[config.mk]
export PLATFORM = ihp-sg13g2
export DESIGN_NAME = controle_senha
export DESIGN_NICKNAME = d
export VERILOG_FILES = /design/src/rtl/controle_senha.sv
export SDC_FILE = /design/constraint.sdc
export NUM_CORES = 1
export LEC_CHECK = 0
export ABC_AREA = 1
export BUFFER_PORTS_ARGS = -buffer_cell sg13g2_buf_1
export CELL_PAD_IN_SITES_DETAIL_PLACEMENT = 1
export CELL_PAD_IN_SITES_GLOBAL_PLACEMENT = 1
export CORE_AREA = 20 20 124 127
export DETAILED_ROUTE_END_ITERATION = 8
export DIE_AREA = 0 0 144 147
export GPL_ROUTABILITY_DRIVEN = 1
export PLACE_DENSITY_LB_ADDON = 0.1
export SLEW_MARGIN = 20
export SYNTH_ARGS = -nofsm -noshare
export SYNTH_HDL_FRONTEND = slang
export SYNTH_SLANG_ARGS = --single-unit
[constraint.sdc]
create_clock -name clk -period 2.1 [get_ports clk]
set_input_delay 0.315 -clock clk [delete_from_list [all_inputs] [get_ports clk]]
set_output_delay 0.315 -clock clk [all_outputs]
set_load 0.05 [all_outputs]
[src/rtl/controle_senha.sv]
// controle_senha: access-code controller for the digital safe.
//
// Collects BCD keypad digits into a buffer, then checks them against the
// stored code one digit per clock through one shared comparador instance.
// Also tracks the open/closed state, counts consecutive failed attempts,
// enforces a timed lockout and lets the code be changed while open.
//
// Ports:
//   clk           system clock, rising edge
//   reset         asynchronous, active-high reset
//   digito        keypad digit (BCD)
//   digito_valido one-cycle strobe qualifying digito
//   confirmar     one-cycle strobe: submit entry / close safe
//   modo_troca    one-cycle strobe: request code change (only while open)
//   aberto        safe unlocked (level)
//   bloqueado     lockout active (level)
//   erro          one-cycle pulse on rejected entry
//   troca_ok      one-cycle pulse when a new code is stored
//   qtd_digitos   digits currently buffered
//   tentativas    consecutive failed attempts so far
//
// Handshake: every input is a single-cycle strobe sampled on the rising
// edge; there is no back-pressure. Strobes that arrive in a state that does
// not use them (VERIFICA, BLOQUEIO, ...) are dropped, not queued.

// 4-bit equality comparator shared by the verification sequence.
module comparador (
  input  logic [3:0] a,
  input  logic [3:0] b,
  output logic       aeqb
);
  assign aeqb = (a == b);
endmodule

module controle_senha #(
  parameter int NUM_DIGITOS    = 4,
  parameter int MAX_TENTATIVAS = 3,
  parameter int TEMPO_BLOQUEIO = 16,
  parameter logic [4*NUM_DIGITOS-1:0] SENHA_PADRAO = 16'h1234
) (
  input  logic       clk,
  input  logic       reset,
  input  logic [3:0] digito,
  input  logic       digito_valido,
  input  logic       confirmar,
  input  logic       modo_troca,
  output logic       aberto,
  output logic       bloqueado,
  output logic       erro,
  output logic       troca_ok,
  output logic [3:0] qtd_digitos,
  output logic [1:0] tentativas
);

  localparam int IDX_W = (NUM_DIGITOS > 1) ? $clog2(NUM_DIGITOS) : 1;
  localparam int TMR_W = (TEMPO_BLOQUEIO > 1) ? $clog2(TEMPO_BLOQUEIO) : 1;
  localparam logic [3:0]       NUM_D    = 4'(NUM_DIGITOS);
  localparam logic [1:0]       MAX_T    = 2'(MAX_TENTATIVAS);
  localparam logic [IDX_W-1:0] ULT_IDX  = IDX_W'(NUM_DIGITOS - 1);
  localparam logic [TMR_W-1:0] CARGA_TM = TMR_W'(TEMPO_BLOQUEIO - 1);

  typedef enum logic [2:0] {
    OCIOSO, ENTRADA, VERIFICA, ABERTO, TROCA, BLOQUEIO
  } estado_t;

  estado_t          estado, estadoProx;
  logic [3:0]       bufDig  [NUM_DIGITOS];
  logic [3:0]       bufProx [NUM_DIGITOS];
  logic [3:0]       codigo  [NUM_DIGITOS];
  logic [3:0]       codProx [NUM_DIGITOS];
  logic [3:0]       qtd, qtdProx;
  logic [IDX_W-1:0] idx, idxProx;
  logic             falhaVer, falhaProx;
  logic [1:0]       tent, tentProx;
  logic [TMR_W-1:0] timer, timerProx;
  logic             erroR, erroProx;
  logic             trocaR, trocaProx;
  logic             limpar, falhou, digitoAceito;
  logic             aeqb;

  // Verification always walks all digits; only the sticky flag remembers a
  // mismatch, so latency is independent of where the wrong digit sits.
  comparador uComparador (
    .a    (bufDig[idx]),
    .b    (codigo[idx]),
    .aeqb (aeqb)
  );

  assign digitoAceito = digito_valido && (digito <= 4'd9) && (qtd < NUM_D);

  always_comb begin
    estadoProx = estado;
    bufProx    = bufDig;
    codProx    = codigo;
    qtdProx    = qtd;
    idxProx    = idx;
    falhaProx  = falhaVer;
    tentProx   = tent;
    timerProx  = timer;
    erroProx   = 1'b0;
    trocaProx  = 1'b0;
    limpar     = 1'b0;
    falhou     = 1'b0;

    case (estado)
      OCIOSO, ENTRADA: begin
        // confirmar takes priority over a digit strobe in the same cycle
        if (confirmar) begin
          if (qtd == NUM_D) begin
            estadoProx = VERIFICA;
            idxProx    = '0;
            falhaProx  = 1'b0;
          end else begin
            limpar = 1'b1;
            falhou = 1'b1;
          end
        end else if (digitoAceito) begin
          bufProx[qtd[IDX_W-1:0]] = digito;
          qtdProx    = qtd + 4'd1;
          estadoProx = ENTRADA;
        end
      end

      VERIFICA: begin
        if (!aeqb) falhaProx = 1'b1;
        idxProx = idx + 1'b1;
        if (idx == ULT_IDX) begin
          limpar = 1'b1;
          if (falhaVer || !aeqb) begin
            falhou = 1'b1;
          end else begin
            estadoProx = ABERTO;
            tentProx   = '0;
          end
        end
      end

      ABERTO: begin
        if (confirmar)       estadoProx = OCIOSO;
        else if (modo_troca) estadoProx = TROCA;
      end

      TROCA: begin
        if (confirmar) begin
          limpar = 1'b1;
          if (qtd == NUM_D) begin
            codProx    = bufDig;
            trocaProx  = 1'b1;
            estadoProx = ABERTO;
          end else begin
            // a short new code is rejected but is not a failed attempt
            erroProx = 1'b1;
          end
        end else if (digitoAceito) begin
          bufProx[qtd[IDX_W-1:0]] = digito;
          qtdProx = qtd + 4'd1;
        end
      end

      BLOQUEIO: begin
        if (timer == '0) begin
          estadoProx = OCIOSO;
          tentProx   = '0;
        end else begin
          timerProx = timer - 1'b1;
        end
      end

      default: estadoProx = OCIOSO;
    endcase

    // Shared failure handling for short entries and failed verifications.
    if (falhou) begin
      erroProx = 1'b1;
      if (tent >= MAX_T - 2'd1) begin
        tentProx   = MAX_T;
        estadoProx = BLOQUEIO;
        timerProx  = CARGA_TM;
      end else begin
        tentProx   = tent + 2'd1;
        estadoProx = OCIOSO;
      end
    end

    if (limpar) begin
      qtdProx = '0;
      for (int i = 0; i < NUM_DIGITOS; i++) bufProx[i] = '0;
    end
  end

  always_ff @(posedge clk or posedge reset) begin
    if (reset) begin
      estado   <= OCIOSO;
      qtd      <= '0;
      idx      <= '0;
      falhaVer <= 1'b0;
      tent     <= '0;
      timer    <= '0;
      erroR    <= 1'b0;
      trocaR   <= 1'b0;
      for (int i = 0; i < NUM_DIGITOS; i++) begin
        bufDig[i] <= '0;
        // first-entered digit is the most significant nibble
        codigo[i] <= SENHA_PADRAO[4*(NUM_DIGITOS-1-i) +: 4];
      end
    end else begin
      estado   <= estadoProx;
      qtd      <= qtdProx;
      idx      <= idxProx;
      falhaVer <= falhaProx;
      tent     <= tentProx;
      timer    <= timerProx;
      erroR    <= erroProx;
      trocaR   <= trocaProx;
      for (int i = 0; i < NUM_DIGITOS; i++) begin
        bufDig[i] <= bufProx[i];
        codigo[i] <= codProx[i];
      end
    end
  end

  assign aberto      = (estado == ABERTO) || (estado == TROCA);
  assign bloqueado   = (estado == BLOQUEIO);
  assign erro        = erroR;
  assign troca_ok    = trocaR;
  assign qtd_digitos = qtd;
  assign tentativas  = tent;

endmodule

# --- Word-level counts from Yosys, hierarchy flattened ---
# Cells that the tools add are included.
totals:
  reg_bits: 50
  latch_bits: 0
  ramBits: 0
  rom_bits: 0
  out_inout_bits: 10
  word_cells: 128
  memories: 0
classes:
  add_sub_neg: 4
  n_mul: 0
  div: 0
  magnitude_cmp: 6
  n_eq_ne: 20
  n_shift: 0
  n_mux: 60
  n_bitwise: 2
  n_reduce_logical: 20
op_table:
  columns: ["operator", "count"]
  rows:
  - ["2-to-1 mux 16 bit", 4]
  - ["2-to-1 mux 4 bit", 13]
  - ["2-to-1 mux 3 bit", 12]
  - ["binary-select mux 4 bit (select 2 bit)", 2]
  - ["bitwise mux 16 bit", 1]
  - ["case mux 3 bit (5 select lines)", 1]
  - ["2-to-1 mux 1 bit", 14]
  - ["2-to-1 mux 2 bit", 7]
  - ["!= test 3 bit, second input constant", 4]
  - ["!= test 4 bit, second input constant", 3]
  - ["AND reduction 3 bit", 3]
  - ["demux 4 bit (select 2 bit)", 1]
  - ["case mux 2 bit (2 select lines)", 2]
  - ["AND reduction 4 bit", 2]
  - ["AND reduction 8 bit", 1]
  - ["equality test 3 x 2 -> 1 bit, second input constant", 2]
  - ["equality test 3 bit, second input constant", 2]
  - [">= comparator 3 bit, second input constant", 2]
  - ["!= test 2 bit, second input constant", 3]
  - ["inverter 2 -> 3 bit", 2]
  - ["nonzero test 2 bit", 3]
  - ["adder 2 x 1 -> 2 bit, second input constant", 2]
  - ["adder 4 x 1 -> 4 bit, second input constant", 1]
  - ["equality test 4 x 3 -> 1 bit, second input constant", 1]
  - ["other kinds (20)", 24]

# --- Longest topological paths before layout ---
depth:
  ltp_word: 12
  depth_mapped: 16
  depth_no_buf: 15

# --- By module ---
# A second synthesis with hierarchy kept.
unflattened:
  cells_unflattened: 310
  area_unflattened_um2: 4758.8
by_module_without_submodules:
  columns: ["mod", "instances", "cells_each", "area_per_inst_um2"]
  rows:
  - ["controle_senha", 1, 303, 4679.0]
  - ["comparador", 1, 7, 79.8]

# --- Least setup slack after synthesis ---
# OpenSTA, ideal clock, no wires.
synth_timing:
  path_kind: "reg-to-reg"
  start: "register estado[2]"
  end: "register timer[3]"
  arrival_ps: 1400
  slack_ps: 578
  stages_incl_launch_ff: 10
  cell_sequence: "dfrbpq_1 > inv_1 > nor3_1 > inv_1 > nor2_1 > inv_1 > nor2_1 > inv_1 > o21ai_1 > nand2_1"
synth_via:
  elab_chain_cells: 4
synth_rtl:
  columns: ["element", "line", "rtl"]
  rows:
  - ["start: declaration", "66", "estado_t estado, estadoProx;"]
  - ["start signal: assignment", "207", "estado <= estadoProx;"]
  - ["equality test 3 bit *", null, null]
  - ["net bloqueado", "48", "output logic bloqueado,"]
  - ["2-to-1 mux 4 bit *", "105", "case (estado)"]
  - ["2-to-1 mux 4 bit", "175", "if (tent >= MAX_T - 2'd1) begin"]
  - ["2-to-1 mux 4 bit *", "173", "if (falhou) begin"]
  - ["net timerProx[3]", "75", "logic [TMR_W-1:0] timer, timerProx;"]
  - ["end signal: assignment", "212", "timer <= timerProx;"]
  - ["end: declaration", "75", null]
# The timed path passes the listed nets; every way through them passes the cells marked *.
# A chain may end at the register's enable or synchronous reset.

# --- Worst setup path after layout ---
layout_timing:
  start: "register idx[0]"
  end: "register estado[0]"
layout_via:
  elab_chain_cells: 12
layout_rtl:
  columns: ["element", "line", "rtl"]
  rows:
  - ["start: declaration", "72", "logic [IDX_W-1:0] idx, idxProx;"]
  - ["start signal: assignment", "209", "idx <= idxProx;"]
  - ["inverter 2 -> 3 bit (not written as such)", "84, 85", null]
  - ["binary-select mux 4 bit (select 2 bit), on equally long branches", "84, 85", null]
  - ["2-to-1 mux 4 bit, on equally long branches (2 in series)", "84, 85", null]
  - ["equality test 4 bit", "32", "assign aeqb = (a == b);"]
  - ["zero test 1 bit", "129", "if (falhaVer || !aeqb) begin"]
  - ["logical OR 1 bit", "129", null]
  - ["2-to-1 mux 1 bit", "129", null]
  - ["2-to-1 mux 1 bit", "127", "if (idx == ULT_IDX) begin"]
  - ["case mux 1 bit (2 select lines)", "105", null]
  - ["!= test 4 bit (no source line) (tied with other cells)", null, null]
  - ["AND reduction 8 bit (no source line)", null, null]
# Parallel ways exist; a longest one is shown, timed or not. The select of a mux whose other input is x is not followed.

==> qor.yml <==
routing:
  dr.first_iter.drc_count: 114
  wl_metal4_um: 28
  vias: 2128
  metal3_length_um: 3930
  wl_um: 8790
  first_pass_iters: 4
  ant_nets: 0
  drt-metal2-wl_um: 4830
  remaining_drc_errors: 0
  routedWlPerCell_um: 24.1
  viasPerCell: 5.83
yosys:
  synth-simple-area-share_pct: 28.5
  ys_warn_count: 1
  synth_area_leaders: "dfrbpq_1 (51%), nand2_1 (11%), o21ai_1 (6.4%)"
  synth_area_mm2: 0.00484
  synth_comb_area_leader: "simple AND/OR/NAND/NOR gates"
  synthCells: 324
  synth_nets: 333
  syn_area_per_cell_um2: 14.9
  yosysSeqAreaShare_pct: 50.6
  yosysTopAreaCell: "dfrbpq_1"
  synth.area.mux_share_pct: 3.38
  synth-main-ff-cell: "dfrbpq_1"
  synthXorXnorAreaFrac_pct: 1.50
  synth_compound_area_share_pct: 9.19
  ys_types: 28
  ys_seq_elements: 50
  synth_top_area_share_pct: 50.6
floorplanning:
  dieArea_mm2: 0.0212
  rows: 27
  core_mm2: 0.0106
  die_y_um: 147
  ioPinCount: 19
  start_util_pct: 45.7
  tap_cells: 0
  die_w_um: 144
cts:
  cts_setup_buffers: 0
  ctsHoldBuffers: 0
  cts-root-buf: "buf_4"
  cts_made_buffers: 9
  htree_levels: 3
  clk_latency_ns: 0.24
  clock-sinks: 50
  cts.path.max_buffers: 2
  cts.clk_slew.worst_paths_ns: 0.05
  post_cts_resized: 0
  cts_tree: "done"
pwr:
  p_seq_share_pct: 54.6
  swShare_pct: 32.9
  internal_power_mw: 1.98
  vdd_drop_max_v: 0.00562
  p_leak_nw: 323
  power.density_mw_per_mm2: 573
  switchingPower_uw: 970
  pwr-share-clk_pct: 13.0
  pwr-share-comb_pct: 32.4
hold_path:
  hold_class: "reg2reg"
  hold_path_depth: 2
  hp-start: "bufDig[1]"
  min_to: "bufDig[1]"
finish:
  fin_nets: 370
  fillers: 764
  layout.area.seq_mm2: 0.00245
  layout-drive-gt1-share_pct: 10.1
  multi_input_area_mm2: 0.00206
  antenna_cells: 0
  fin_area_mm2: 0.00514
  syn_to_final_growth_pct: 6.23
timing:
  finalHoldViolations: 0
  finalSetupViolations: 0
  clock_skew_ns: 0.00724
  fin_crit_sh_pct: 70.1
  worst_pin_slew_ns: 0.245
  slew_viol_final: 0
  fmax_mhz: 679
  rsz0062_at_grt: "no"
  slew_headroom_pct: 90.2
  drv_fanout: 0
  setup_slack_ns: 0.628
  min_period_ns: 1.47
  tns_ns: 0
setup_path:
  reg2reg_slack_ns: 0.63
  crit-reg2reg-launch: "idx[0]"
  reg2reg_to: "estado[0]"
  required_ns: 2.23
  crit_path_end_kind: "flip-flop"
  crit_path_start: "idx[0]"
  critPathLaunchType: "flip-flop"
  cp_max_fo: 8
  cp.arrival_ns: 1.60
  worst-setup-path-type: "reg2reg"
  r2r_cells: 13
global_routing:
  overflow: 0
  grt_first_pass_wirelength_um: 14000
  grt_max_degree: 9
  grtUsageTotal_pct: 5.94
  grt_pass1_vias: 2253
  antenna_found_initial: 0
place:
  hpwl_um: 7060
  place_congestion: 0.490
  pre_cts_slack_ns: 0.541
  placed_area_mm2: 0.00498
  io_buffers: 18
status:
  status: "completed"
run:
  drv_cap: 0
-- layer usage --
metal / share of wire (%) / global-route usage, % / vias to the layer above
Metal5: 0 / 0 / -
Metal4: 0.32 / 0 / 0
Metal3: 45 / 9.21 / 9
Metal2: 55 / 15.4 / 968
Metal1: - / - / 1151
-- state kept, by name, indices dropped and copies added, names as in the netlist --
register,flops
timer,4
bufDig,16
qtd_digitos,4
troca_ok,1
tentativas,2
erro,1
codigo,16
estado,3
idx,2
falhaVer,1
-- area by class of cell --
class / count / share of cell area [%]
clock buffers: 9 / 2.54
clock inverters: 6 / 0.636
inverters: 41 / 4.59
multi-input cells: 228 / 40.1
flip-flops and latches: 50 / 47.7
repair buffers: 31 / 4.45
-- layout by cell type, fill, tap and decap left out, drive strengths merged --
| cell type | count |
|---|---|
| dfrbpq | 50 |
| nor3 | 12 |
| nand3 | 14 |
| buf | 40 |
| nand2 | 82 |
| and4 | 1 |
| mux2 | 9 |
| nand2b | 7 |
| a21oi | 12 |
| inv | 47 |
| xor2 | 2 |
| nor2b | 6 |
| xnor2 | 3 |
| nor2 | 41 |
| a22oi | 2 |
| nand3b | 2 |
| o21ai | 34 |
| or4 | 1 |
-- cell families after synthesis --
logic type / Yosys count
and+or+nand+nor: 166
DFF: 50
AOI/OAI and AO/OA: 48
buffers and inverters: 46
muxes: 9
xor gates and xnor gates: 5
-- metrics by stage --
| step | total power [mW] | std cells | utilization [%] | hold slack, ns |
|---|---|---|---|---|
| floorplan | 2.39 | 324 | - | 0.266 |
| global placement | 2.58 | 350 | 47.0 | 0.279 |
| detailed placement | 2.59 | 350 | 47.0 | 0.283 |
| CTS | 2.98 | 365 | 48.6 | 0.299 |
| global route | 3.13 | 365 | 48.6 | 0.313 |
| finish | 2.95 | 365 | 48.6 | 0.293 |
-- critical path: stages (launching register included) --
cell and delay [ns]:
dfrbpq_1 0.26, buf_1 0.19, nor2_1 0.06, nor3_1 0.15
nor2_2 0.09, xnor2_1 0.10, nor2_1 0.08, nand2_2 0.10
nand2_2 0.05, nand2_2 0.07, nand2_2 0.09, nand2_2 0.06
nand2_2 0.04, nand2_2 0.04
-- how the worst max path moves through the flow --
stage	slack [ns]	endpoint	cells past startpoint
6_report	0.63	estado[0]	13
5_1_grt	0.48	bufDig[8]	11
4_1_cts	0.62	bufDig[11]	11
3_5_place_dp	0.54	bufDig[11]	12
3_3_place_gp	0.55	bufDig[4]	12
2_1_floorplan	0.58	timer[3]	9
-- Yosys cell counts (2+ instances only) --
cell and number:
nor2b_2 2, nand2_2 9, mux2_1 9, nor3_2 2
nand3_1 14, buf_4 2, xnor2_1 3, a22oi_1 2
nor2_2 7, nor2b_1 4, nand2_1 73, a21oi_1 11
nand2b_1 7, xor2_1 2, nand3b_1 2, inv_1 36
o21ai_1 34, nor2_1 34, dfrbpq_1 50, inv_2 4
nor3_1 10
-- power groups by stage --
| stage | registers (mW) | logic, mW | clock network (mW) |
|---|---|---|---|
| 2_1_floorplan | 1.66 | 0.733 | 0 |
| 3_3_place_gp | 1.63 | 0.955 | 0 |
| 3_5_place_dp | 1.63 | 0.966 | 0 |
| 4_1_cts | 1.61 | 0.970 | 0.397 |
| 5_1_grt | 1.62 | 1.08 | 0.434 |
| 6_report | 1.61 | 0.954 | 0.383 |
(Power assumes the default switching activity.)
